$ cat config.mk
export PLATFORM = asap7
export DESIGN_NAME = vga_scan_timer
export DESIGN_NICKNAME = d
export VERILOG_FILES = /design/src/rtl/vga_scan_timer.sv
export SDC_FILE = /design/constraint.sdc
export NUM_CORES = 1
export LEC_CHECK = 0
export BUFFER_PORTS_ARGS = -buffer_cell BUFx4_ASAP7_75t_R
export CORE_ASPECT_RATIO = 0.7
export CORE_MARGIN = 2
export CORE_UTILIZATION = 50
export CORNER = TC
export DETAILED_ROUTE_END_ITERATION = 10
export PLACE_DENSITY = 0.74
export SYNTH_ARGS = -nofsm -noshare
export SYNTH_HDL_FRONTEND = slang
export SYNTH_SLANG_ARGS = --single-unit
$ cat constraint.sdc
# times in ps, capacitances in fF
create_clock -name clk -period 520 [get_ports clk]
set_input_delay 52 -clock clk [delete_from_list [all_inputs] [get_ports clk]]
set_output_delay 52 -clock clk [all_outputs]
set_load 0.5 [all_outputs]
$ cat src/rtl/vga_scan_timer.sv
// Raster timing generator: pixel-clock divider plus horizontal/vertical scan counters
// with registered, mutually aligned blank/sync/start decodes for the renderers and VGA port.
module vga_scan_timer #(
    parameter int CLK_DIV  = 2,
    parameter int H_VIS    = 640,
    parameter int H_FP     = 16,
    parameter int H_SYNC   = 96,
    parameter int H_BP     = 48,
    parameter int V_VIS    = 480,
    parameter int V_FP     = 10,
    parameter int V_SYNC   = 2,
    parameter int V_BP     = 33,
    parameter bit SYNC_ACT = 1'b0
) (
    input  logic        clk,
    input  logic        rst,
    output logic        pix_tick,
    output logic [10:0] x,
    output logic [10:0] y,
    output logic        blank,
    output logic        hsync,
    output logic        vsync,
    output logic        line_start,
    output logic        frame_start
);

    localparam int H_TOTAL = H_VIS + H_FP + H_SYNC + H_BP;
    localparam int V_TOTAL = V_VIS + V_FP + V_SYNC + V_BP;
    localparam int DW      = (CLK_DIV > 1) ? $clog2(CLK_DIV) : 1;

    localparam logic [DW-1:0] DIV_LAST = DW'(CLK_DIV - 1);
    localparam logic [10:0]   H_LAST   = 11'(H_TOTAL - 1);
    localparam logic [10:0]   V_LAST   = 11'(V_TOTAL - 1);
    localparam logic [10:0]   H_VIS_C  = 11'(H_VIS);
    localparam logic [10:0]   V_VIS_C  = 11'(V_VIS);
    localparam logic [10:0]   HS_BEG   = 11'(H_VIS + H_FP);
    localparam logic [10:0]   HS_END   = 11'(H_VIS + H_FP + H_SYNC);
    localparam logic [10:0]   VS_BEG   = 11'(V_VIS + V_FP);
    localparam logic [10:0]   VS_END   = 11'(V_VIS + V_FP + V_SYNC);

    logic [DW-1:0] div_cnt_q, div_cnt_d;
    logic          tick_q, tick_d;
    logic [10:0]   x_q, x_d, y_q, y_d;
    logic          blank_q, blank_d;
    logic          hsync_q, hsync_d, vsync_q, vsync_d;
    logic          line_q, line_d, frame_q, frame_d;

    // Decodes are taken from the next-state coordinates so they land on the same edge as x/y.
    always_comb begin
        tick_d    = (div_cnt_q == DIV_LAST);
        div_cnt_d = tick_d ? '0 : div_cnt_q + DW'(1);
        x_d       = x_q;
        y_d       = y_q;
        if (tick_d) begin
            if (x_q == H_LAST) begin
                x_d = '0;
                y_d = (y_q == V_LAST) ? '0 : y_q + 11'd1;
            end else begin
                x_d = x_q + 11'd1;
            end
        end
        blank_d = !((x_d < H_VIS_C) && (y_d < V_VIS_C));
        hsync_d = ((x_d >= HS_BEG) && (x_d < HS_END)) ? SYNC_ACT : !SYNC_ACT;
        vsync_d = ((y_d >= VS_BEG) && (y_d < VS_END)) ? SYNC_ACT : !SYNC_ACT;
        line_d  = tick_d && (x_d == '0);
        frame_d = line_d && (y_d == '0);
    end

    // Reset parks the scan on the last pixel so the first tick lands cleanly on (0,0).
    always_ff @(posedge clk or negedge rst) begin
        if (!rst) begin
            div_cnt_q <= '0;
            tick_q    <= 1'b0;
            x_q       <= H_LAST;
            y_q       <= V_LAST;
            blank_q   <= 1'b1;
            hsync_q   <= !SYNC_ACT;
            vsync_q   <= !SYNC_ACT;
            line_q    <= 1'b0;
            frame_q   <= 1'b0;
        end else begin
            div_cnt_q <= div_cnt_d;
            tick_q    <= tick_d;
            x_q       <= x_d;
            y_q       <= y_d;
            blank_q   <= blank_d;
            hsync_q   <= hsync_d;
            vsync_q   <= vsync_d;
            line_q    <= line_d;
            frame_q   <= frame_d;
        end
    end

    assign pix_tick    = tick_q;
    assign x           = x_q;
    assign y           = y_q;
    assign blank       = blank_q;
    assign hsync       = hsync_q;
    assign vsync       = vsync_q;
    assign line_start  = line_q;
    assign frame_start = frame_q;

endmodule

# Word level (Yosys, flattened, before mapping)
# Index checks and enable logic that the tools add are counted.
[op_classes]
addsub = 3
muxes = 8
n_eq_ne = 2
n_reduce_logical = 8
order_cmp = 6
[op_table]
columns = ["op", "count"]
rows = [
  ["11-bit two-way mux", 5],
  ["11-bit by 1-bit adder with 11-bit output (second input constant)", 2],
  ["11-bit by 10-bit == test with 1-bit output (second input constant)", 2],
  ["11-bit zero test", 2],
  ["11-bit by 10-bit less-than comparator with 1-bit output (second input constant)", 2],
  ["11-bit by 9-bit less-than comparator with 1-bit output (second input constant)", 2],
  ["11-bit by 10-bit >= comparator with 1-bit output (second input constant)", 1],
  ["11-bit by 9-bit >= comparator with 1-bit output (second input constant)", 1],
  ["1-bit logical AND", 5],
  ["1-bit two-way mux", 3],
  ["1-bit adder (second input constant)", 1],
  ["1-bit zero test", 1],
]
[totals]
output_inout_bits = 28
ff_bits = 29
wordCells = 36
inputBits = 2

# Longest topological paths before layout
# Gate-level depths: netlist of the first run.
[depth]
ltp_word = 7
mapped_depth = 8
depth_no_buf = 7

# Worst setup path before layout of the first run
# OpenSTA, ideal clock, no wires.
[synth_path]
kind = "register to register"
startpoint = "register x_q[0] (netlist: x[0])"
endpoint = "register frame_q (netlist: frame_start)"
t_required_ps = 495.8
arrival_time_ps = 324.3
setup_ps = 24.2
synth_period_minus_slack_ps = 348.5
stages_incl_launch_ff = 7
setup_slack_ps = 171.5
path_buffers = 0
cell_sequence = "DFFASRHQNx1 -> OR5x1 -> NOR2x1 -> AND5x1 -> XNOR2x2 -> AND5x1 -> AND5x1"
[synth_between]
elab_chain_cells = 6
word_cells_on_any_way = 10
classes_between = "add/sub (1); eq/ne (1); mux (4); reduce/logical (4)"
[synth_lines]
columns = ["element", "line_no", "source"]
rows = [
  ["start: declaration", "43", "logic [10:0] x_q, x_d, y_q, y_d;"],
  ["start signal: assignment", "74", "x_q <= H_LAST;"],
  ["start signal: assignment", "84", "x_q <= x_d;"],
  ["11-bit by 1-bit adder with 11-bit output / 11-bit by 10-bit == test with 1-bit output (equally long branches)", "59, 55", ""],
  ["11-bit two-way mux", "55", "if (x_q == H_LAST) begin"],
  ["11-bit two-way mux", "54", "if (tick_d) begin"],
  ["11-bit zero test", "65", "line_d = tick_d && (x_d == '0);"],
  ["1-bit logical AND", "65", ""],
  ["1-bit logical AND (*)", "66", "frame_d = line_d && (y_d == '0);"],
  ["net frame_d", "46", "logic line_q, line_d, frame_q, frame_d;"],
  ["end signal: assignment", "90", "frame_q <= frame_d;"],
  ["end: declaration", "46", ""],
]
# The timed path passes the listed nets; every way through them passes the cells marked *.

# Worst setup path in the final report of the first run
# Ends and elaborated chain as after synthesis.

==> results of run 1 <==
==> per-layer routing <==
metal | global-route usage, % | part of all wire (%)
M7 | 0 | 0
M6 | 0 | 0
M5 | 1.502 | 3.6
M4 | 2.171 | 10
M3 | 8.864 | 46
M2 | 10.87 | 40
==> worst register-to-register path, delay by kind of cell (launching register included) <==
kind                      cells  stage delay [ps]
DFF                           1               74
and+or+nand+nor               5              247
xor gates and xnor gates      1               29
==> where the power goes <==
part | switching [uW] | leakage, uW | internal, uW
Clock | 22.7 | 0.00102 | 27.6
Combinational | 2.78 | 0.0201 | 0.191
Sequential | 0 | 0.00444 | 39.2
Total | 25.5 | 0.0256 | 67.0
==> registers in the layout (all words and copies together) (netlist names) <==
signal and flops:
pix_tick 1, div_cnt_q 1, y 11, line_start 1
x 11, hsync 1, frame_start 1, vsync 1
blank 1
==> worst paths after layout <==
check / start / to / slack (ps) / depth (start not counted)
min: rst / x[7] / 10 / 1
min reg2reg: div_cnt_q / div_cnt_q / 58 / 0
max reg2reg: x[0] / frame_start / 154 / 6
max in group asynchronous: rst / x[2] / 457 / 1
min in group clk: div_cnt_q / div_cnt_q / 58 / 0
max: x[0] / frame_start / 154 / 6
==> through the flow <==
| step | total power (uW) | std cells | hold slack, ps | area (sq um) | util [%] |
|---|---|---|---|---|---|
| after floorplan | 41.81 | 191 | 25.33 | 24.28 | - |
| after global placement | 43.43 | 256 | 54.50 | 28.11 | 64.70 |
| after detailed placement | 43.46 | 256 | 55.97 | 28.11 | 64.70 |
| after CTS | 92.88 | 264 | 10.39 | 28.96 | 66.64 |
| after global routing | 95.39 | 264 | 7.661 | 28.96 | 66.64 |
| final | 92.51 | 264 | 10.06 | 28.96 | 66.64 |
==> synthesized netlist by cell type, drive strengths merged, types with 3 or more instances <==
library cell / number
OR2: 7
AND4: 3
DFFASRHQN: 29
NOR3: 3
AO21: 4
NAND2: 6
AND2: 7
XNOR2: 13
AND5: 5
INV: 37
NOR2: 6
AND3: 6
BUF: 4
OR3: 11
OR4: 11
==> final cells by class <==
type                       instances  area share (%)
tie                               29           4.381
clock buffer                       8           2.920
inverter                          37           5.589
multi-input combinational         92           34.89
timing repair buffer              29           10.22
sequential                        29           37.97
tap                               40           4.028
==> logic make-up (layout without fill, tap and decap cells) <==
logic type             Yosys count  in the layout  synth area share [%]
AO/OA/AOI/OAI                    9              9                 4.491
XOR/XNOR                        14             14                 9.804
buffers and inverters           41             74                 8.286
flip-flops                      29             29                 47.69
other                            1             29                0.1898
AND/OR/NAND/NOR                 69             69                 29.54
==> metrics, run 1 <==
Cell Area, Synth 23.05 sq um; core footprint about 43 sq um; clk sinks 29; final hold violations 0; Yosys top cell area share 47.69%; CP Capture Type flip-flop; Initial Util 53.05%; M2 wire length 181 um; Top FF cell, synth DFFASRHQNx1; CP max stage delay 74 ps; WL final 450 um; TritonRoute pass-1 iters 2; #FFs+latches synth 29; CTS tree built; Data arrival, critical path between 300 and 400 ps; Synth Instances 163; All-Layer GR Usage 4.787%; Avg WL per Cell 1.705 um; unrepaired setup endpoints after global routing false; delay-heaviest family, CP simple AND/OR/NAND/NOR gates; Routed Antenna Nets 0; Slowest-stage cell, CP DFFASRHQNx1; row cnt 20; n_diodes 0; Die Wd 12.12 um; DRC 0; setup violators final 0; synth top area cells DFFASRHQNx1 (48%), XNOR2x2 (8.3%), INVx1 (7.0%); FMAX 2732 MHz; Syn Area/Cell 0.1414 sq um; Iter 0 DRT Violations 45; Post-synth ARST share 100.0%; Hold Buf Count CTS 0; Detail Placement HPWL 371.5 um; number of global-route vias before repair ~1500; Max Slew Vio Count 0; total gr overflow 0; M4 Wirelength 46 um; commonest non-fill, non-tap cell in the layout INVx1; CP dominant cell by count AND5x1; M3 routed WL 206 um; setup TNS 0 ps; status finished, final reports clean; Fillers between 200 and 250; period utilization about 70%; Die Y 9.681 um; clock buffer depth 2; RePlAce Congestion 0.5710; routed via count 1662; die area 117.3 sq um; nets 225; clk root buf BUFx2; max-cap violations 0; distinct cell type count after synthesis 24; pin count of the biggest net entering global routing 30; Leak Pwr 0.02560 uW; CP Buf/Inv Count 0; final worst path period need 366.1 ps; Resized cells post-CTS 0; WP data required around 550 ps; Final Worst Setup Slack 153.9 ps; first-pass GRT wire length 721 um; critical path peak fanout 8; commonest cells after routing, fill and taps aside INVx1 (37), DFFASRHQNx1 (29), TIEHIx1 (29), BUFx4 (29), XNOR2x2 (12); area of the multi-input gates 10.10 sq um; I/O pin count 30; P per Cell Area about 3200 nW/um^2; crit path cell chain OR5x1 -> NOR2x1 -> AND5x1 -> XNOR2x2 -> AND5x1 -> AND5x1; Max VDD drop 0.001003 V; Clock Skew 4.991 ps; CTS Buf Count 5; layout cell share with drive strength beyond 1 between 20 and 30%; average via count per standard cell 6.295; Skew-Pair Late Insertion Delay 50 ps; leading area contributor after synthesis DFFASRHQNx1; post-CTS setup buffer count 0; Reg area 10.99 sq um; Syn. warnings 1; PortBufs 29; Reg clk slew, reported paths 29 ps; HP Class primary input to async pin; H-Tree Depth 2; Setup crit start kind flip-flop; sequential area share after synthesis 47.69%; pre-CTS setup slack around 150 ps; Area Growth Syn to Fin 25.62%; Crit Path Class flip-flop to flip-flop; worst slew pin tran 80.75 ps; Rel. slew slack between 70 and 80%
(Power assumes the default switching activity.)
==> inputs of run 2 (changes only) <==
--- a/config.mk
+++ b/config.mk
@@ -11,7 +11,7 @@
 export CORE_UTILIZATION = 50
 export CORNER = TC
 export DETAILED_ROUTE_END_ITERATION = 10
-export PLACE_DENSITY = 0.74
+export PLACE_DENSITY = 0.77
 export SYNTH_ARGS = -nofsm -noshare
 export SYNTH_HDL_FRONTEND = slang
 export SYNTH_SLANG_ARGS = --single-unit
==> constraint.sdc (replaced) <==
# times in ps, capacitances in fF
create_clock -name clk -period 305 [get_ports clk]
set_input_delay 30.5 -clock clk [delete_from_list [all_inputs] [get_ports clk]]
set_output_delay 30.5 -clock clk [all_outputs]
set_load 0.5 [all_outputs]
==> run 2 against run 1 <==
The flow now finishes with violations (setup timing). Via count grew 14%. Critical path depth is the same. Largest power group unchanged. Final cell count grew 17%. Global-route usage grew 1.0 points.
==> metrics, run 2 (synthesis results as in run 1) <==
layout cell share with drive strength beyond 1 43.12% (was 29.91%); Setup crit start kind flip-flop (unchanged); FMAX 2975 MHz (was 2732 MHz); WP data required 352 ps (was 553 ps); pin count of the biggest net entering global routing 30 (unchanged); clock share of power 54.4% (about the same); Gate power share 3.4% (was 3.2%); worst slew pin tran 81.42 ps (was 80.75 ps); Leak Pwr 0.03524 uW (was 0.02560 uW); CTS Buf Count 5 (unchanged); crit path cell chain OR5x2 -> OR4x1 -> OR4x1 -> XNOR2x1 -> OR3x1 -> OR4x1 (was OR5x1 -> NOR2x1 -> AND5x1 -> XNOR2x2 -> AND5x1 -> AND5x1); Max VDD drop 0.002118 V (was 0.001003 V); nets 270 (was 225); clk sinks 29 (unchanged); Crit Path Class flip-flop to flip-flop (unchanged); critical path peak fanout 6 (was 8); delay-heaviest family, CP simple AND/OR/NAND/NOR gates (unchanged); RePlAce Congestion 0.5804 (was 0.5710); Slowest-stage cell, CP OR5x2 (was DFFASRHQNx1); clock buffer depth 2 (unchanged); All-Layer GR Usage 5.811% (was 4.787%); Internal Power 114.3 uW (was 66.99 uW); setup TNS -127.0 ps (was 0 ps); P per Cell Area 4791 nW/um^2 (was 3195 nW/um^2); commonest non-fill, non-tap cell in the layout BUFx3 (was INVx1); core footprint 43.45 sq um (unchanged); commonest cells after routing, fill and taps aside BUFx3 (43), INVx1 (35), DFFASRHQNx1 (29), TIEHIx1 (29), BUFx4 (29) (was INVx1 (37), DFFASRHQNx1 (29), TIEHIx1 (29), BUFx4 (29), XNOR2x2 (12)); Skew-Pair Late Insertion Delay 51 ps (was 50 ps); unrepaired setup endpoints after global routing true (was false); Detail Placement HPWL 444.9 um (was 371.5 um); Non-Filler Instances 309 (was 264); max-cap violations 0 (unchanged); first-pass GRT wire length 860 um (was 721 um); die area 117.3 sq um (unchanged); failing checks setup timing; CP dominant cell by count OR4x1 (was AND5x1); Clock Skew 4.743 ps (was 4.991 ps); Fillers 232 (was 221); Final Worst Setup Slack -31.13 ps (was 153.9 ps); period utilization 110.2% (was 70.39%); Reg clk slew, reported paths 28 ps (was 29 ps); n_diodes 0 (unchanged); Avg WL per Cell 1.790 um (was 1.705 um); HP Class primary input to async pin (unchanged); CP max stage delay 73 ps (was 74 ps); number of global-route vias before repair 1756 (was 1482); TritonRoute pass-1 iters 4 (was 2); Sw Share 27.75% (was 27.55%); R2R setup slack -31 ps (was 154 ps); Initial Util 53.05% (unchanged); Die Wd 12.12 um (unchanged); PortBufs 29 (unchanged); Rel. slew slack 74.56% (was 74.77%); DRC 0 (unchanged); CP Capture Type flip-flop (unchanged); clk root buf BUFx2 (unchanged); Max Slew Vio Count 0 (unchanged); Routed Antenna Nets 0 (unchanged); Iter 0 DRT Violations 43 (was 45); routed via count 1889 (was 1662); Area Growth Syn to Fin 43.33% (was 25.62%); row cnt 20 (unchanged); total gr overflow 0 (unchanged); Sw Pwr 43.93 uW (was 25.49 uW); final hold violations 0 (unchanged); H-Tree Depth 2 (unchanged); Cells after DPL 297 (was 256); Data arrival, critical path 383 ps (was 399 ps); register share of total power 42.2% (was 42.4%); CTS tree built (unchanged); setup violators final 6 (was 0); WL final 553 um (was 450 um); final worst path period need 336.1 ps (was 366.1 ps); CP Buf/Inv Count 0 (unchanged); Die Y 9.681 um (unchanged); I/O pin count 30 (unchanged); average via count per standard cell 6.113 (was 6.295); pre-CTS setup slack -40.00 ps (was 154.4 ps); status complete, but fails checks (was finished, final reports clean)
run 2: cell count changes in the layout (fill, tap and decap cells not counted):
cell and change:
INVx1 -2, OR5x1 -1, BUFx2 +1, OR5x2 +1
NOR2x2 +1, INVx2 +2, NOR2x1 -1, BUFx3 +43
BUFx6f +1
run 2: path summary, 6_finish.rpt:
| path | from | depth (start not counted) | to |
|---|---|---|---|
| worst max-delay path | x[3] | 6 | vsync |
| worst min-delay path | rst | 2 | x[7] |
| worst max register to register | x[3] | 6 | vsync |
| worst min register to register | div_cnt_q | 1 | div_cnt_q |
| max in group asynchronous | rst | 2 | x[4] |
| min in group clk | div_cnt_q | 1 | div_cnt_q |
run 2: area by class of cell:
| type | instances | area [sq um] | share of cell area, % |
|---|---|---|---|
| sequential | 29 | 10.99 | 33.27 |
| multi-input combinational | 92 | 10.18 | 30.80 |
| timing repair buffer | 74 | 6.940 | 21.01 |
| inverter | 37 | 1.648 | 4.987 |
| tie | 29 | 1.268 | 3.839 |
| tap | 40 | 1.166 | 3.530 |
| clock buffer | 8 | 0.8456 | 2.560 |
run 2: metrics by stage:
stage | total power (uW) | utilization (%) | hold slack (ps) | cell area, sq um
final | 158.3 | 76.04 | 3.631 | 33.04
after global placement | 74.00 | 73.09 | 47.73 | 31.76
after global routing | 163.4 | 76.04 | 0.7076 | 33.04
after detailed placement | 74.07 | 73.09 | 48.31 | 31.76
after CTS | 158.9 | 75.70 | 2.854 | 32.89
after floorplan | 71.27 | - | 3.832 | 24.33
run 2: what timing repair did:
action | CTS | global route
setup endpoints to repair | 8 | 8
hold buffers | 1 | 0
hold endpoints to repair | 29 | 0
setup buffers | 3 | 1
resized for setup | 3 | 2
pin swaps | 15 | 5
run 2: routing by layer:
layer  vias up  GRT usage [%]  wire length [um]
M1         707              -                 -
M2        1000          12.20               195
M5           0          2.162                21
M4          33          2.004                59
M7           -              0                 0
M6           0              0                 0
M3         149          11.90               276
run 2: power groups by stage:
stage | registers, uW | clock network [uW] | logic (uW)
2_1_floorplan | 69.1 | 0 | 2.17
3_3_place_gp | 69.1 | 0 | 4.91
3_5_place_dp | 69.1 | 0 | 4.98
4_1_cts | 66.8 | 86.9 | 5.20
5_1_grt | 66.7 | 90.7 | 5.92
6_report | 66.8 | 86.1 | 5.39
==> inputs of run 3 (changes only) <==
==> constraint.sdc (replaced) <==
# times in ps, capacitances in fF
create_clock -name clk -period 280 [get_ports clk]
set_input_delay 28 -clock clk [delete_from_list [all_inputs] [get_ports clk]]
set_output_delay 28 -clock clk [all_outputs]
set_load 0.5 [all_outputs]
==> run 3 against run 2 <==
The run still ends with setup timing unresolved. Clock power rose by 15%. Core utilization increased by 3.2 points. Global-route usage about the same. Final cell count grew 2.9%. Setup slack worse by 26 ps. Worst hold slack better by 14 ps.
==> metrics, run 3 (synthesis results as in run 1) <==
CTS tree built (unchanged); Crit Path Class flip-flop to flip-flop (unchanged); Die Y 9.681 um (unchanged); nets 279 (was 270); global route hottest layer M2 (unchanged); RePlAce Congestion 0.5766 (was 0.5804); WL final 561 um (was 553 um); CTS Buf Count 5 (unchanged); final worst path period need 336.7 ps (was 336.1 ps); final hold violations 0 (unchanged); Crit. Startpoint x[2] (was x[3]); setup TNS -370.7 ps (was -127.0 ps); Avg WL per Cell 1.764 um (was 1.790 um); FMAX 2970 MHz (was 2975 MHz); average via count per standard cell 6.022 (was 6.113); failing checks setup timing (unchanged); clock buffer depth 2 (unchanged); setup violators final 14 (was 6); layout cell share with drive strength beyond 1 47.12% (was 43.12%); Skew-Pair Late Insertion Delay 51 ps (about the same); die area 117.3 sq um (unchanged); total gr overflow 0 (unchanged); period utilization 120.3% (was 110.2%); number of global-route vias before repair 1751 (was 1756); Area Growth Syn to Fin 49.27% (was 43.33%); overall power 178.1 uW (was 158.3 uW); critical path peak fanout 6 (unchanged); M4 Track Usage GR 2.505% (was 2.004%); CP dominant cell by count OR4x1 (unchanged); grt M2 use 12.55% (was 12.20%); TritonRoute pass-1 iters 3 (was 4); clk root buf BUFx2 (unchanged); Slowest-stage cell, CP OR5x2 (unchanged); Clock Skew 3.701 ps (was 4.743 ps); R2R Path Start x[2] (was x[3]); Reg clk slew, reported paths 28 ps (about the same); Initial Util 53.05% (unchanged); commonest non-fill, non-tap cell in the layout BUFx3 (unchanged); Leak Pwr 0.03816 uW (was 0.03524 uW); DRC 0 (unchanged); status complete, but fails checks (unchanged); I/O pin count 30 (unchanged); PortBufs 29 (unchanged); CP max stage delay 73 ps (about the same); Routed Antenna Nets 0 (unchanged); Max VDD drop 0.002431 V (was 0.002118 V); Data arrival, critical path 383 ps (about the same); crit path cell chain OR5x2 -> OR4x1 -> OR4x1 -> XNOR2x1 -> OR3x1 -> OR4x1 (unchanged); All-Layer GR Usage 5.819% (was 5.811%); unrepaired setup endpoints after global routing true (unchanged); clk sinks 29 (unchanged); CP Buf/Inv Count 0 (unchanged); Detail Placement HPWL 432.7 um (was 444.9 um); max-cap violations 0 (unchanged); Fillers 201 (was 232); pin count of the biggest net entering global routing 30 (unchanged); WP data required 326 ps (was 352 ps); row cnt 20 (unchanged); worst slew pin tran 77.83 ps (was 81.42 ps); P per Cell Area 5176 nW/um^2 (was 4791 nW/um^2); Final Worst Setup Slack -56.73 ps (was -31.13 ps); core footprint 43.45 sq um (unchanged); routed via count 1915 (was 1889); Rel. slew slack 75.68% (was 74.56%); H-Tree Depth 2 (unchanged); commonest cells after routing, fill and taps aside BUFx3 (47), INVx1 (31), DFFASRHQNx1 (29), TIEHIx1 (29), BUFx4 (29) (was BUFx3 (43), INVx1 (35), DFFASRHQNx1 (29), TIEHIx1 (29), BUFx4 (29)); M3 usage 11.60% (was 11.90%); Die Wd 12.12 um (unchanged); Setup crit start kind flip-flop (unchanged); Iter 0 DRT Violations 45 (was 43); delay-heaviest family, CP simple AND/OR/NAND/NOR gates (unchanged); Max Slew Vio Count 0 (unchanged); HP Class primary input to async pin (unchanged); CP Capture Type flip-flop (unchanged); first-pass GRT wire length 862 um (was 860 um); n_diodes 0 (unchanged)
[run 3: timing repair]
item	4_1_cts	5_1_grt
hold endpoints to repair	29	1
gates resized for setup	10	4
hold buffers	1	1
setup buffers	5	5
setup endpoints to repair	15	17
pin swaps	25	11
[run 3: cell type report]
type | instances | area [sq um] | share of cell area (%)
tie cells | 29 | 1.268 | 3.686
clock buffers | 8 | 0.9185 | 2.669
well taps | 40 | 1.166 | 3.390
multi-input cells | 92 | 10.41 | 30.25
flip-flops and latches | 29 | 10.99 | 31.95
repair buffers | 83 | 7.946 | 23.09
inverters | 37 | 1.706 | 4.958
[run 3: worst register-to-register path, delay by kind of cell, from the launching register on]
kind	cells	stage delay [ps]
xor gates and xnor gates	1	31
DFF	1	66
and+or+nand+nor	5	236
[run 3: where the power goes]
group | leakage (uW) | internal, uW | switching, uW
Clock | 0.00113 | 56.7 | 42.6
Combinational | 0.0326 | 0.707 | 5.30
Sequential | 0.00444 | 72.8 | 0
Total | 0.0382 | 130 | 47.9
[run 3: metal layers]
layer	share of wire (%)	routed length, um	vias to the layer above
M1	-	-	725
M2	35	196	1020
M3	48	271	147
M4	14	77	23
M5	2.9	16	0
M6	0	0	0
M7	0	0	-
[run 3: final timing paths]
path                              to  slack (ps)  depth (start not counted)
min                             x[7]          17                          3
max reg2reg                    vsync         -57                          6
min in group clk           div_cnt_q          67                          1
max in group asynchronous       y[9]         213                          3
min reg2reg                div_cnt_q          67                          1
max                            vsync         -57                          6
[run 3: through the flow]
stage | hold WS (ps) | area (sq um) | worst slack (ps) | std cells | utilization [%]
6_report | 17.22 | 34.41 | -56.73 | 318 | 79.19
4_1_cts | 2.749 | 33.96 | -55.25 | 315 | 78.15
3_5_place_dp | 46.23 | 32.31 | -61.96 | 302 | 74.36
2_1_floorplan | 1.332 | 24.33 | -61.61 | 191 | -
5_1_grt | 15.88 | 34.41 | -61.01 | 318 | 79.19
3_3_place_gp | 45.46 | 32.31 | -57.39 | 302 | 74.36
